$ cat config.mk
export PLATFORM = ihp-sg13g2
export DESIGN_NAME = step_dir_decoder_xy
export DESIGN_NICKNAME = d
export VERILOG_FILES = /design/src/rtl/stepper_pkg.sv /design/src/rtl/step_dir_axis.sv /design/src/rtl/step_dir_decoder_xy.sv
export SDC_FILE = /design/constraint.sdc
export NUM_CORES = 1
export LEC_CHECK = 0
export ABC_AREA = 0
export BUFFER_PORTS_ARGS = -buffer_cell sg13g2_buf_2
export CAP_MARGIN = 20
export CORE_ASPECT_RATIO = 1.2
export CORE_MARGIN = 20
export CORE_UTILIZATION = 65
export CTS_BUF_LIST = sg13g2_buf_4
export DETAILED_ROUTE_END_ITERATION = 7
export GPL_TIMING_DRIVEN = 1
export PLACE_DENSITY_LB_ADDON = 0.25
export SYNTH_ARGS = -nofsm -noshare
export SYNTH_HDL_FRONTEND = slang
export SYNTH_HIERARCHICAL = 1
export SYNTH_SLANG_ARGS = --single-unit
$ cat constraint.sdc
create_clock -name clk -period 2.3 [get_ports clk]
set_clock_uncertainty 0.2 [all_clocks]
set_input_delay 0.23 -clock clk [delete_from_list [all_inputs] [get_ports clk]]
set_output_delay 0.23 -clock clk [all_outputs]
set_load 0.03 [all_outputs]
$ cat src/rtl/stepper_pkg.sv
// Shared types and helpers for the step/dir decoder.
//   DIR_NEG      - dir level that means "count down"
//   move_state_e - move-tracking FSM states
//   sat_step     - +/-1 step on a signed value clamped to a given bit width
package stepper_pkg;

  localparam logic DIR_NEG = 1'b1;

  typedef enum logic [1:0] {
    StIdle,
    StCount,
    StDrain,
    StReport
  } move_state_e;

  // Steps val by one in the direction given by neg and clamps it to the signed
  // range of a width-bit register. Callers truncate the result to that width.
  // clamped is set when the step would have left the range.
  function automatic int sat_step(input int val, input logic neg, input int unsigned width,
                                  output logic clamped);
    int hi;
    int lo;
    int res;
    hi      = (1 << (width - 1)) - 1;
    lo      = -hi - 1;
    clamped = 1'b0;
    if (neg == DIR_NEG) begin
      if (val <= lo) begin
        clamped = 1'b1;
        res     = lo;
      end else begin
        res = val - 1;
      end
    end else begin
      if (val >= hi) begin
        clamped = 1'b1;
        res     = hi;
      end else begin
        res = val + 1;
      end
    end
    return res;
  endfunction

endpackage

$ cat src/rtl/step_dir_axis.sv
// One decoder axis: synchronizes step/dir, detects rising step edges and keeps
// the absolute position, the per-move step count and the sticky flags.
//   clk, reset_n - clock, asynchronous active-low reset
//   step, dir    - asynchronous step pulse and direction (dir=1 counts down)
//   zero         - clear position and sticky flags; drops a coincident step
//   move_clr     - clear the move counter
//   move_en      - count steps into the move counter
//   pos          - signed absolute position
//   move_cnt     - signed steps counted since the last move_clr
//   sat          - sticky: position or move counter clamped
//   dir_err      - sticky: dir changed on the sampled step edge
module step_dir_axis
  import stepper_pkg::*;
#(
  parameter int unsigned POS_BITS    = 16,
  parameter int unsigned MOVE_BITS   = 8,
  parameter int unsigned SYNC_STAGES = 2
) (
  input  logic                        clk,
  input  logic                        reset_n,
  input  logic                        step,
  input  logic                        dir,
  input  logic                        zero,
  input  logic                        move_clr,
  input  logic                        move_en,
  output logic signed [POS_BITS-1:0]  pos,
  output logic signed [MOVE_BITS-1:0] move_cnt,
  output logic                        sat,
  output logic                        dir_err
);

  logic [SYNC_STAGES-1:0] step_sync_q;
  logic [SYNC_STAGES-1:0] dir_sync_q;
  logic                   step_prev_q;
  logic                   dir_prev_q;

  logic signed [POS_BITS-1:0]  pos_q, pos_d;
  logic signed [MOVE_BITS-1:0] move_q, move_d;
  logic                        sat_q, sat_d;
  logic                        dir_err_q, dir_err_d;

  logic step_s;
  logic dir_s;
  logic step_take;
  int   pos_sum;
  int   move_sum;
  logic pos_clamp;
  logic move_clamp;

  assign step_s = step_sync_q[SYNC_STAGES-1];
  assign dir_s  = dir_sync_q[SYNC_STAGES-1];
  // zero has priority: a step edge in the same cycle is discarded entirely.
  assign step_take = step_s & ~step_prev_q & ~zero;

  always_comb begin
    pos_d     = pos_q;
    move_d    = move_q;
    sat_d     = sat_q;
    dir_err_d = dir_err_q;
    pos_sum   = sat_step(int'(pos_q), dir_s, POS_BITS, pos_clamp);
    move_sum  = sat_step(int'(move_q), dir_s, MOVE_BITS, move_clamp);

    if (step_take) begin
      pos_d = POS_BITS'(pos_sum);
      sat_d = sat_d | pos_clamp;
      // Step is still counted, using the newly sampled direction.
      if (dir_s != dir_prev_q) begin
        dir_err_d = 1'b1;
      end
      if (move_en) begin
        move_d = MOVE_BITS'(move_sum);
        sat_d  = sat_d | move_clamp;
      end
    end

    if (move_clr) begin
      move_d = '0;
    end

    if (zero) begin
      pos_d     = '0;
      sat_d     = 1'b0;
      dir_err_d = 1'b0;
    end
  end

  always_ff @(posedge clk or negedge reset_n) begin
    if (!reset_n) begin
      step_sync_q <= '0;
      dir_sync_q  <= '0;
      step_prev_q <= 1'b0;
      dir_prev_q  <= 1'b0;
      pos_q       <= '0;
      move_q      <= '0;
      sat_q       <= 1'b0;
      dir_err_q   <= 1'b0;
    end else begin
      step_sync_q <= {step_sync_q[SYNC_STAGES-2:0], step};
      dir_sync_q  <= {dir_sync_q[SYNC_STAGES-2:0], dir};
      step_prev_q <= step_s;
      dir_prev_q  <= dir_s;
      pos_q       <= pos_d;
      move_q      <= move_d;
      sat_q       <= sat_d;
      dir_err_q   <= dir_err_d;
    end
  end

  assign pos      = pos_q;
  assign move_cnt = move_q;
  assign sat      = sat_q;
  assign dir_err  = dir_err_q;

endmodule

$ cat src/rtl/step_dir_decoder_xy.sv
// Two-axis step/dir decoder: tracks absolute X/Y positions and reports the
// signed step count of each completed move.
//   clk, reset_n               - clock, asynchronous active-low reset
//   step_x/dir_x, step_y/dir_y - asynchronous step pulses and directions
//   zero                       - clear positions and sticky flags
//   move_start                 - 1-cycle pulse, begins (or restarts) a move
//   move_done                  - generator's sequence-finished level
//   pos_x, pos_y               - signed absolute positions
//   last_move_x, last_move_y   - signed steps of the last completed move
//   move_valid                 - 1-cycle pulse when last_move_* update
//   busy                       - move FSM not idle
//   sat_x, sat_y               - sticky saturation flags
//   dir_err                    - sticky dir-change-on-step-edge flag
`ifndef BYTE_BITS
`define BYTE_BITS 8
`endif

module step_dir_decoder_xy
  import stepper_pkg::*;
#(
  parameter int unsigned POS_BITS    = 16,
  parameter int unsigned MOVE_BITS   = `BYTE_BITS,
  parameter int unsigned SYNC_STAGES = 2
) (
  input  logic                        clk,
  input  logic                        reset_n,
  input  logic                        step_x,
  input  logic                        dir_x,
  input  logic                        step_y,
  input  logic                        dir_y,
  input  logic                        zero,
  input  logic                        move_start,
  input  logic                        move_done,
  output logic signed [POS_BITS-1:0]  pos_x,
  output logic signed [POS_BITS-1:0]  pos_y,
  output logic signed [MOVE_BITS-1:0] last_move_x,
  output logic signed [MOVE_BITS-1:0] last_move_y,
  output logic                        move_valid,
  output logic                        busy,
  output logic                        sat_x,
  output logic                        sat_y,
  output logic                        dir_err
);

  localparam int unsigned DrainBits = $clog2(SYNC_STAGES + 2);
  // Covers steps already inside the synchronizers when move_done rises.
  localparam logic [DrainBits-1:0] DrainLoad = DrainBits'(SYNC_STAGES + 1);

  move_state_e                 state_q;
  logic [DrainBits-1:0]        drain_q;
  logic                        move_done_q;
  logic signed [MOVE_BITS-1:0] last_x_q;
  logic signed [MOVE_BITS-1:0] last_y_q;
  logic                        move_valid_q;
  logic                        busy_q;

  logic                        move_en;
  logic                        done_rise;
  logic signed [MOVE_BITS-1:0] move_cnt_x;
  logic signed [MOVE_BITS-1:0] move_cnt_y;
  logic                        dir_err_x;
  logic                        dir_err_y;

  assign move_en   = (state_q == StCount) || (state_q == StDrain);
  assign done_rise = move_done & ~move_done_q;

  // move_start clears the counters in every state; in REPORT the copy into
  // last_move_* uses the pre-clear values on the same edge.
  step_dir_axis #(
    .POS_BITS   (POS_BITS),
    .MOVE_BITS  (MOVE_BITS),
    .SYNC_STAGES(SYNC_STAGES)
  ) u_axis_x (
    .clk     (clk),
    .reset_n (reset_n),
    .step    (step_x),
    .dir     (dir_x),
    .zero    (zero),
    .move_clr(move_start),
    .move_en (move_en),
    .pos     (pos_x),
    .move_cnt(move_cnt_x),
    .sat     (sat_x),
    .dir_err (dir_err_x)
  );

  step_dir_axis #(
    .POS_BITS   (POS_BITS),
    .MOVE_BITS  (MOVE_BITS),
    .SYNC_STAGES(SYNC_STAGES)
  ) u_axis_y (
    .clk     (clk),
    .reset_n (reset_n),
    .step    (step_y),
    .dir     (dir_y),
    .zero    (zero),
    .move_clr(move_start),
    .move_en (move_en),
    .pos     (pos_y),
    .move_cnt(move_cnt_y),
    .sat     (sat_y),
    .dir_err (dir_err_y)
  );

  always_ff @(posedge clk or negedge reset_n) begin
    if (!reset_n) begin
      state_q      <= StIdle;
      drain_q      <= '0;
      move_done_q  <= 1'b0;
      last_x_q     <= '0;
      last_y_q     <= '0;
      move_valid_q <= 1'b0;
      busy_q       <= 1'b0;
    end else begin
      move_done_q  <= move_done;
      move_valid_q <= 1'b0;
      unique case (state_q)
        StIdle: begin
          if (move_start) begin
            state_q <= StCount;
            busy_q  <= 1'b1;
          end
        end
        StCount: begin
          if (move_start) begin
            state_q <= StCount;
          end else if (done_rise) begin
            state_q <= StDrain;
            drain_q <= DrainLoad;
          end
        end
        StDrain: begin
          if (move_start) begin
            state_q <= StCount;
          end else if (drain_q == '0) begin
            state_q <= StReport;
          end else begin
            drain_q <= drain_q - 1'b1;
          end
        end
        StReport: begin
          last_x_q     <= move_cnt_x;
          last_y_q     <= move_cnt_y;
          move_valid_q <= 1'b1;
          if (move_start) begin
            state_q <= StCount;
          end else begin
            state_q <= StIdle;
            busy_q  <= 1'b0;
          end
        end
        default: begin
          state_q <= StIdle;
          busy_q  <= 1'b0;
        end
      endcase
    end
  end

  assign last_move_x = last_x_q;
  assign last_move_y = last_y_q;
  assign move_valid  = move_valid_q;
  assign busy        = busy_q;
  assign dir_err     = dir_err_x | dir_err_y;

endmodule

==> results.md, run 1 <==
* Sink Count at 87
* Via Count at around 5,800
* Clock root cell: buf_4
* Net Sw Power at 0.000807 W
* P_int at 0.00270 W
* Setup CP Type: flip-flop to flip-flop
* Tot GR Track Use at 10.5%
* # setup viols final at 0
* Ranking of synthesized cells by area: dfrbpq_1 (41%), o21ai_1 (5.6%), a221oi_1 (5.3%)
* CP Capture Type: flip-flop
* Average size of a mapped cell at between 15 and 20 µm²
* Top-count cell post-synth: dfrbpq_1
* Final period util at slightly above 80%
* Worst Setup EP: u_axis_y/pos[4]
* Worst rel slew slack at 79.7%
* Crit Path Max Fanout at 8
* TNS Setup at 0 ps
* 1st-iter DRT viols at 605
* Yosys top cell by area: dfrbpq_1
* Synth top cells by count: dfrbpq_1 (87), o21ai_1 (64), nor2_1 (60)
* Tap Cells at 0
* Overall die height at 178 µm
* Count of max-cap constraint violations at 0
* Synth Cell Area at 10,400 µm²
* Clock Pin Slew Worst Setup and Hold Paths at 50 ps
* Slew Viols, Final at 0
* Post-cts sizing count at 0
* Status: complete, but fails checks
* DIE WIDTH at 155 µm
* Synth-to-Final Area Change at 10.6%
* Initial Util at 68.2%
* IO Pins at 62
* GP Congestion at ~0.52
* RSZ-0062 raised after global routing: no
* #FFs+latches synth at 87
* Synth Warn # at 5
* R2R depth at 6
* Vias in the first global route at 5,359
* Area of the die at 27,700 µm²
* Core Area at 15,200 µm²
* Clk Latency, worst-skew pair at about 280 ps
* Congestion Overflow GR at 0
* R2R Path End: u_axis_y/pos[4]
* Gate power share at around a fifth
* Pwr Density at 306 nW/µm²
* Seq pwr share at ~64%
* R2R setup slack at 450 ps
* Vias per inst at slightly above 7
* Post-CTS Setup Bufs at 0
* Max-fanout violation count at 1
* Hold buffers post-CTS at 9
* First-pass GRT wire length at 34,500 µm
* Clk pwr share at between 15 and 20%
* Num rows at 35
* Failing checks: hold timing, fanout limit
* WHS at -1.79 ps
* HPWL after DPL at 16,400 µm
* Min Tclk post-route at 1850 ps
* Syn Inst Count at 681
* Yosys cell types at 34
* Drt drc at 0
* WHS Path Cells at 0
* Wire per inst at 26.1 µm
* Worst R2R Start: u_axis_y/pos[3]
* Yosys top cell area share at between 40% and 50%
* Critical path origin: u_axis_y/pos[3]
* Sequential share of the synthesized area at 41.2%
* Max H-tree Level at 4
* N_diodes at 0
* Final count of hold timing violations at 2
* Drt pass-1 iters at 5
* Clock buffer depth at 2
* Worst VDD drop at 3.88 mV
* Largest net degree at the start of global routing at 17
* Port bufs at 61
* Share of layout cells above drive strength 1 at roughly an eighth
* Switching Share at 23.0%
* Worst Path Required at about 2200 ps
* Worst EP arrival at 1780 ps
* Pleak at 293 nW
* Startpoint type of the worst setup path: flip-flop
* Fmax at 0.541 GHz
* HP Class: flip-flop to flip-flop
* Final #Nets at roughly 810
* Most used DFF post-synth: dfrbpq_1
* Worst Max-Slew Pin Slew at 509 ps
* Final wirelength at ~21,000 µm
* Net Count, Synth at 690
* Post-DRT Antenna Nets at 0
* CTS tree: built
* Initial antenna violation count at 0
* CTS Buf Count at 17
-- sequential cells by signal, indices dropped and copies added (netlist names), 2 cells and up --
name,cells
drain_q,2
last_move_x,8
last_move_y,8
state_q,2
u_axis_x/dir_sync_q,2
u_axis_x/move_cnt,8
u_axis_x/pos,16
u_axis_x/step_sync_q,2
u_axis_y/dir_sync_q,2
u_axis_y/move_cnt,8
u_axis_y/pos,16
u_axis_y/step_sync_q,2
-- cell families (layout without fill, tap and decap cells) --
family                    count (synthesis)  in the layout  share of synthesized area, %
xor gates and xnor gates                 22             22                          3.08
muxes                                    30             30                          5.40
buffers and inverters                    83            211                          6.50
and+or+nand+nor                         286            286                          26.0
DFF                                      87             87                          41.2
AOI/OAI and AO/OA                       173            173                          17.8
-- power groups by stage --
stage / clock network [W] / logic, W / registers [W]
final: 0.000627 / 0.000652 / 0.00222
after global routing: 0.000691 / 0.000714 / 0.00223
after CTS: 0.000637 / 0.000647 / 0.00222
after detailed placement: 0 / 0.000635 / 0.00225
after global placement: 0 / 0.000617 / 0.00225
after floorplan: 0 / 0.000393 / 0.00231
-- routing by layer --
layer   global-route usage [%]  wire (µm)
Metal5                       0         19
Metal4                   0.185       1700
Metal3                    14.3       8430
Metal2                    29.5      11000
-- worst min-delay path by stage --
stage                            startpoint                       to  slack [ps]
floorplan            u_axis_x/dir_sync_q[0]   u_axis_x/dir_sync_q[1]         -20
global placement     u_axis_y/dir_sync_q[0]   u_axis_y/dir_sync_q[1]         -20
detailed placement   u_axis_y/dir_sync_q[0]   u_axis_y/dir_sync_q[1]         -10
CTS                  u_axis_y/dir_sync_q[0]   u_axis_y/dir_sync_q[1]         0.3
global route         u_axis_y/dir_sync_q[0]   u_axis_y/dir_sync_q[1]           5
finish              u_axis_y/step_sync_q[0]  u_axis_y/step_sync_q[1]          -2
-- stage by stage --
stage	instances	setup slack, ps	area, µm²	power [W]	utilization [%]
after floorplan	681	680	10400	0.00270	-
after global routing	809	318	11400	0.00364	75.4
after CTS	809	513	11400	0.00351	75.4
final	809	450	11400	0.00350	75.4
after global placement	774	568	11000	0.00286	72.5
after detailed placement	774	540	11000	0.00289	72.5
-- cells in the final DEF, fill, tap and decap left out, drive strengths merged, types with 28 or more instances in the layout --
| master | n |
|---|---|
| a221oi | 38 |
| nor3 | 41 |
| dfrbpq | 87 |
| mux2 | 30 |
| nand2 | 48 |
| nor4 | 28 |
| buf | 156 |
| a21oi | 50 |
| inv | 46 |
| nor2 | 60 |
| o21ai | 64 |
-- final cells by class --
type,instances,area [µm²]
multi-input combinational,511,5420
sequential,87,4260
fill,684,3730
timing repair buffer,148,1270
clock buffer,17,247
inverter,37,201
clock inverter,9,49.0
-- worst max-delay path, stage by stage, from the launching register on --
cell and delay (ps):
dfrbpq_1 190, buf_1 170, nand2_1 240, nor4_2 390, and2_1 260, nor2_1 90, a221oi_1 160
(Power assumes the default switching activity.)
==> run 2, diff against run 1 <==
--- a/config.mk
+++ b/config.mk
@@ -10,7 +10,7 @@
 export CAP_MARGIN = 20
 export CORE_ASPECT_RATIO = 1.2
 export CORE_MARGIN = 20
-export CORE_UTILIZATION = 65
+export CORE_UTILIZATION = 61
 export CTS_BUF_LIST = sg13g2_buf_4
 export DETAILED_ROUTE_END_ITERATION = 7
 export GPL_TIMING_DRIVEN = 1
==> constraint.sdc (replaced) <==
create_clock -name clk -period 1.9 [get_ports clk]
set_clock_uncertainty 0.2 [all_clocks]
set_input_delay 0.19 -clock clk [delete_from_list [all_inputs] [get_ports clk]]
set_output_delay 0.19 -clock clk [all_outputs]
set_load 0.03 [all_outputs]
==> run 2 against run 1 <==
Against the previous run: the run still ends with hold timing, fanout limit unresolved; die area is 5.0% higher; non-clock buffer count rose by 10; worst hold slack about the same; sequential cell count stayed put; utilization decreased by 6.0 points; largest power group unchanged.
==> results.md, run 2 (same netlist as run 1, synthesis figures left out) <==
* Max-fanout violation count at 1 (unchanged)
* # setup viols final at 0 (unchanged)
* CP Capture Type: flip-flop
* Sink Count at 87 (unchanged)
* Routed wl Metal4 at 1560 µm (-8.1%)
* Commonest non-fill, non-tap cell in the layout: dfrbpq_1
* N_diodes at 0 (unchanged)
* Port bufs at 61 (unchanged)
* Slew Viols, Final at 0 (unchanged)
* Crit Path Max Fanout at 8 (unchanged)
* Area of the die at 29,000 µm² (+5.0%)
* Overall die height at 183 µm (+2.5%)
* Startpoint type of the worst setup path: flip-flop
* Clock root cell: buf_4
* First-pass GRT wire length at 35,400 µm (+2.4%)
* Drt drc at 0 (unchanged)
* Worst EP arrival at 1710 ps (-70 ps)
* Worst VDD drop at 4.15 mV (+6.7%)
* Setup CP Type: flip-flop to flip-flop
* Place WS at 208 ps (-332 ps)
* Fin cells at 819 (+1.2%)
* HPWL after DPL at 16,500 µm (+0.56%)
* Synth-to-Final Area Change at 11.3%
* Wire per inst at 26.5 µm (+1.2%)
* Share of layout cells above drive strength 1 at 12.3% (+0.34 points)
* Final count of hold timing violations at 2 (unchanged)
* Worst Path Required at 1860 ps (-370 ps)
* Max H-tree Level at 4 (unchanged)
* Pleak at 372 nW (+27%)
* DIE WIDTH at 159 µm (+2.4%)
* WHS at -1.99 ps (-0.193 ps)
* Placed cell areas at 11,100 µm² (+0.79%)
* Drt pass-1 iters at 5 (unchanged)
* Final wirelength at 21,700 µm (+2.5%)
* Initial antenna violation count at 0 (unchanged)
* Pwr Density at 370 nW/µm² (+21%)
* Clk Latency, worst-skew pair at 300 ps (+20 ps)
* Vias per inst at 7.19 (about the same)
* Most frequent cells in the layout: dfrbpq_1 (87), buf_1 (83), buf_2 (67)
* Vias in the first global route at 5,506 (+2.7%)
* Worst rel slew slack at 83.0% (+3.3 points)
* Worst Max-Slew Pin Slew at 426 ps (-82.8 ps)
* Tap Cells at 0 (unchanged)
* Clock Pin Slew Worst Setup and Hold Paths at 50 ps (about the same)
* Core Area at 16,600 µm² (+9.3%)
* GP Congestion at 0.511 (-1.4%)
* Final period util at 92.0% (+12 points)
* Count of max-cap constraint violations at 0 (unchanged)
* Status: complete, but fails checks
* Final #Nets at 821 (+1.2%)
* Failing checks: hold timing, fanout limit
* # fillers at 819 (+20%)
* Clock buffer depth at 2 (unchanged)
* TNS Setup at 0 ps (unchanged)
* Placed cell count at 785 (+1.4%)
* IO Pins at 62 (unchanged)
* Top routing layer in use: Metal5
* 1st-iter DRT viols at 619 (+2.3%)
* Metal2 WL at 11,200 µm (+1.9%)
* Tot GR Track Use at 10.3% (-0.26 points)
* Fmax at 0.572 GHz (+5.9%)
* Min Tclk post-route at 1750 ps (-103 ps)
* CTS Buf Count at 17 (unchanged)
* Post-DRT Antenna Nets at 0 (unchanged)
* Congestion Overflow GR at 0 (unchanged)
* Min setup slack post-route at 153 ps (-297 ps)
* Post-CTS Setup Bufs at 0 (unchanged)
* RSZ-0062 raised after global routing: no
* CTS tree: built
* Design Area, Final at 11,500 µm² (+0.62%)
* Initial Util at 62.4% (-5.8 points)
* Num rows at 37 (+5.7%)
* Fin util at 69.5% (-6.0 points)
* Wire length on Metal3 at 8880 µm (+5.4%)
* Via Count at 5,887 (+1.2%)
* Largest net degree at the start of global routing at 17 (unchanged)
* HP Class: flip-flop to flip-flop
[run 2: changes by cell type in the layout (fill, tap and decap cells not counted), sizes merged]
cell         change
dlygate4sd3      -1
buf             +11
[run 2: path summary, 6_finish.rpt]
path                                    startpoint                       to  slack (ps)  cells after the start
min reg2reg                u_axis_y/step_sync_q[0]  u_axis_y/step_sync_q[1]          -2                      0
min in group asynchronous                  reset_n          u_axis_y/pos[5]         310                      2
max in group asynchronous                  reset_n           last_move_x[4]         660                      4
max reg2reg                        u_axis_y/pos[2]          u_axis_y/pos[8]         150                      5
max                                u_axis_y/pos[2]          u_axis_y/pos[8]         150                      5
min                        u_axis_y/step_sync_q[0]  u_axis_y/step_sync_q[1]          -2                      0
[run 2: cell type report]
class                      instances  area [µm²]  share of cell area, %
clock buffer                      17         247                   2.14
clock inverter                     9        49.0                  0.425
inverter                          37         201                   1.75
multi-input combinational        511        5420                   47.0
sequential                        87        4260                   37.0
timing repair buffer             158        1340                   11.6
[run 2: report_power, final]
| group | internal [W] | switching, W |
|---|---|---|
| combinational | 0.000309 | 0.000488 |
| sequential | 0.00261 | 0.0000748 |
| clock | 0.000341 | 0.000439 |
[run 2: critical path, stage by stage, from the launching register on]
cell and delay [ps]:
dfrbpq_1 250, nand3_1 320, or4_1 340, nor4_2 270, a221oi_1 100, o21ai_1 130
[run 2: per-layer routing]
layer	track usage [%]	up-vias
Metal1	-	2822
Metal2	28.3	2743
Metal3	14.3	317
Metal4	0.237	5
Metal5	0	-
[run 2: timing repair]
action / 4_1_cts / 5_1_grt
hold endpoints to repair: 16 / 0
gates resized for setup: 0 / 0
hold buffers: 8 / 0
setup endpoints to repair: 0 / 0
[run 2: per-stage QoR]
stage / hold WS, ps / power [W]
after CTS: 0.120 / 0.00428
after detailed placement: -13.8 / 0.00350
after global routing: 1.21 / 0.00444
after global placement: -15.0 / 0.00347
after floorplan: -16.4 / 0.00327
final: -1.99 / 0.00427
==> run 3, diff against run 2 <==
--- a/config.mk
+++ b/config.mk
@@ -10,12 +10,11 @@
 export CAP_MARGIN = 20
 export CORE_ASPECT_RATIO = 1.2
 export CORE_MARGIN = 20
-export CORE_UTILIZATION = 61
+export CORE_UTILIZATION = 32
 export CTS_BUF_LIST = sg13g2_buf_4
 export DETAILED_ROUTE_END_ITERATION = 7
 export GPL_TIMING_DRIVEN = 1
 export PLACE_DENSITY_LB_ADDON = 0.25
 export SYNTH_ARGS = -nofsm -noshare
 export SYNTH_HDL_FRONTEND = slang
-export SYNTH_HIERARCHICAL = 1
 export SYNTH_SLANG_ARGS = --single-unit
==> run 3 against run 2 <==
Against the previous run: the run still ends with hold timing, fanout limit unresolved; die area grew 71%; combinational power shrank 7.9%; final cell count grew 0.12%; utilization shrank 35 points; cell area shrank 1.4%; total power shrank 1.7%; synthesized area grew 3.3%; critical path depth grew 2; non-clock buffer count grew 6; worst hold slack gained 1.7 ps; synthesized cell count grew 5.0%.
==> results.md, run 3 <==
* Via Count at 5,365 (-8.9%)
* Hold buffers post-CTS at 9 (+1)
* Yosys cell types at 38 (+12%)
* Most used DFF post-synth: dfrbpq_1
* Yosys top cell area share at 39.9% (-1.3 points)
* Top routing layer in use: Metal4
* Pwr Density at 369 nW/µm² (-0.31%)
* TNS Setup at 0 ps (unchanged)
* Status: complete, but fails checks
* Wire per inst at 26.7 µm (+1.0%)
* Clk pwr share at 18.8% (+0.5 points)
* Net Sw Power at 0.000965 W (-3.6%)
* Ranking of synthesized cells by area: dfrbpq_1 (40%), o21ai_1 (6.5%), a21oi_1 (5.1%)
* Clock Pin Slew Worst Setup and Hold Paths at 50 ps (about the same)
* IO Pins at 62 (unchanged)
* Pleak at 1370 nW (+270%)
* Clk Latency, worst-skew pair at 310 ps (about the same)
* Yosys top cell by area: dfrbpq_1
* Synth Warn # at 1 (-4)
* Seq pwr share at 63.7% (+0.7 points)
* Synth-to-Final Area Change at 6.25%
* Drt pass-1 iters at 4 (-1)
* Post-CTS Setup Bufs at 0 (unchanged)
* Min setup slack post-route at 222 ps (+68.9 ps)
* Final period util at 88.3% (-3.6 points)
* 1st-iter DRT viols at 403 (-35%)
* Num rows at 52 (+41%)
* HPWL after DPL at 17,000 µm (+2.9%)
* Area of the die at 49,700 µm² (+71%)
* RSZ-0062 raised after global routing: no
* Count of max-cap constraint violations at 0 (unchanged)
* Max-fanout violation count at 1 (unchanged)
* P_int at 0.00323 W (-1.1%)
* Setup CP Type: flip-flop to flip-flop
* Max H-tree Level at 4 (unchanged)
* Wire length on Metal3 at 9860 µm (+11%)
* Post-cts sizing count at 0 (unchanged)
* Vias in the first global route at 5,376 (-2.4%)
* Initial antenna violation count at 0 (unchanged)
* CTS tree: built
* Vias per inst at 6.54 (-9.0%)
* Port bufs at 61 (unchanged)
* Overall die height at 240 µm (+31%)
* Routed wl Metal4 at 764 µm (-51%)
* Worst EP arrival at 1660 ps (-50 ps)
* Sink Count at 87 (unchanged)
* Clock buffer depth at 2 (unchanged)
* Synth top cells by count: dfrbpq_1 (87), o21ai_1 (77), a21oi_1 (60)
* WHS at -0.318 ps (+1.67 ps)
* Place WS at 261 ps (+53.5 ps)
* Failing checks: hold timing, fanout limit
* N_diodes at 0 (unchanged)
* Final #Nets at 822 (+0.12%)
* Net Count, Synth at 724 (+4.9%)
* Slew Viols, Final at 0 (unchanged)
* Top-count cell post-synth: dfrbpq_1
* Switching Share at 23.0% (-0.47 points)
* Metal2 WL at 11,300 µm (+0.77%)
* Worst Path Required at 1880 ps (+20 ps)
* Congestion Overflow GR at 0 (unchanged)
* Clock root cell: buf_4
* Commonest non-fill, non-tap cell in the layout: buf_1
* GP Congestion at 0.482 (-5.7%)
* Post-DRT Antenna Nets at 0 (unchanged)
* # setup viols final at 0 (unchanged)
* Gate power share at 17.5% (-1.2 points)
* DIE WIDTH at 207 µm (+30%)
* Crit Path Max Fanout at 8 (unchanged)
* Min Tclk post-route at 1680 ps (-68.9 ps)
* Share of layout cells above drive strength 1 at 12.4% (+0.11 points)
* Average size of a mapped cell at 15.0 µm² (-1.6%)
* Final wirelength at 21,900 µm (+1.1%)
* Tot GR Track Use at 5.96% (-4.3 points)
* HP Class: flip-flop to flip-flop
* Worst rel slew slack at 86.9% (+3.9 points)
* Syn Inst Count at 715 (+5.0%)
* Sequential share of the synthesized area at 39.9% (-1.3 points)
* Final count of hold timing violations at 1 (-1)
* Most frequent cells in the layout: buf_1 (88), dfrbpq_1 (87), o21ai_1 (77)
* Worst VDD drop at 3.35 mV (-19%)
* #FFs+latches synth at 87 (unchanged)
* CTS Buf Count at 17 (unchanged)
* Worst Max-Slew Pin Slew at 329 ps (-97.3 ps)
* CP Capture Type: flip-flop
* Fmax at 0.596 GHz (+4.1%)
* Largest net degree at the start of global routing at 17 (unchanged)
* Tap Cells at 0 (unchanged)
* Drt drc at 0 (unchanged)
* Core Area at 32,700 µm² (+97%)
* Synth Cell Area at 10,700 µm² (+3.3%)
* Initial Util at 32.7% (-30 points)
* Startpoint type of the worst setup path: flip-flop
* First-pass GRT wire length at 34,500 µm (-2.4%)
==> run 3: logic make-up after synthesis <==
| group | synth area share (%) |
|---|---|
| flops | 39.9 |
| mux | 3.92 |
| buf+inv | 11.0 |
| simple gates | 26.7 |
| xor+xnor | 1.90 |
| compound gates | 16.5 |
==> run 3: through the flow <==
| stage | std cells | total power, W | cell area [µm²] | utilization [%] |
|---|---|---|---|---|
| after floorplan | 715 | 0.00326 | 10700 | - |
| after global placement | 785 | 0.00344 | 10900 | 33.3 |
| after detailed placement | 785 | 0.00344 | 10900 | 33.3 |
| after CTS | 820 | 0.00424 | 11400 | 34.7 |
| after global routing | 820 | 0.00438 | 11400 | 34.7 |
| final | 820 | 0.00420 | 11400 | 34.7 |
==> run 3: critical path, cell delays in order, from the launching register on <==
cell and delay [ps]:
dfrbpq_1 270, nand4_1 160, buf_1 140, nor4_1 310
mux2_1 230, o21ai_1 90, a21o_1 100, a21oi_1 60
==> run 3: final timing paths <==
path                                          from                       to  slack (ps)  cells past startpoint
setup / recovery                   u_axis_x.pos[0]         u_axis_x.pos[14]         220                      7
hold / removal             u_axis_x.step_sync_q[0]  u_axis_x.step_sync_q[1]        -0.3                      0
setup reg to reg                   u_axis_x.pos[0]         u_axis_x.pos[14]         220                      7
hold reg to reg            u_axis_x.step_sync_q[0]  u_axis_x.step_sync_q[1]        -0.3                      0
max in group asynchronous                  reset_n     u_axis_x.step_prev_q         670                      4
min in group asynchronous                  reset_n           last_move_y[2]         300                      2
==> run 3: area by class of cell <==
cell class | instances | area (µm²)
clock buffers | 17 | 247
clock inverters | 9 | 49.0
fillers | 2192 | 21400
inverters | 29 | 158
multi-input cells | 514 | 5250
flip-flops and latches | 87 | 4260
repair buffers | 164 | 1390
==> run 3: power groups by stage <==
stage               registers [W]  logic, W  clock network [W]
floorplan                 0.00274  0.000512                  0
global placement          0.00271  0.000731                  0
detailed placement        0.00271  0.000727                  0
CTS                       0.00267  0.000741           0.000822
global route              0.00268  0.000810           0.000888
finish                    0.00267  0.000734           0.000787
==> run 3: per-layer routing <==
metal | track usage [%] | vias up
Metal1 | - | 2781
Metal2 | 14.9 | 2461
Metal3 | 9.47 | 123
Metal4 | 0.0799 | 0
Metal5 | 0 | -
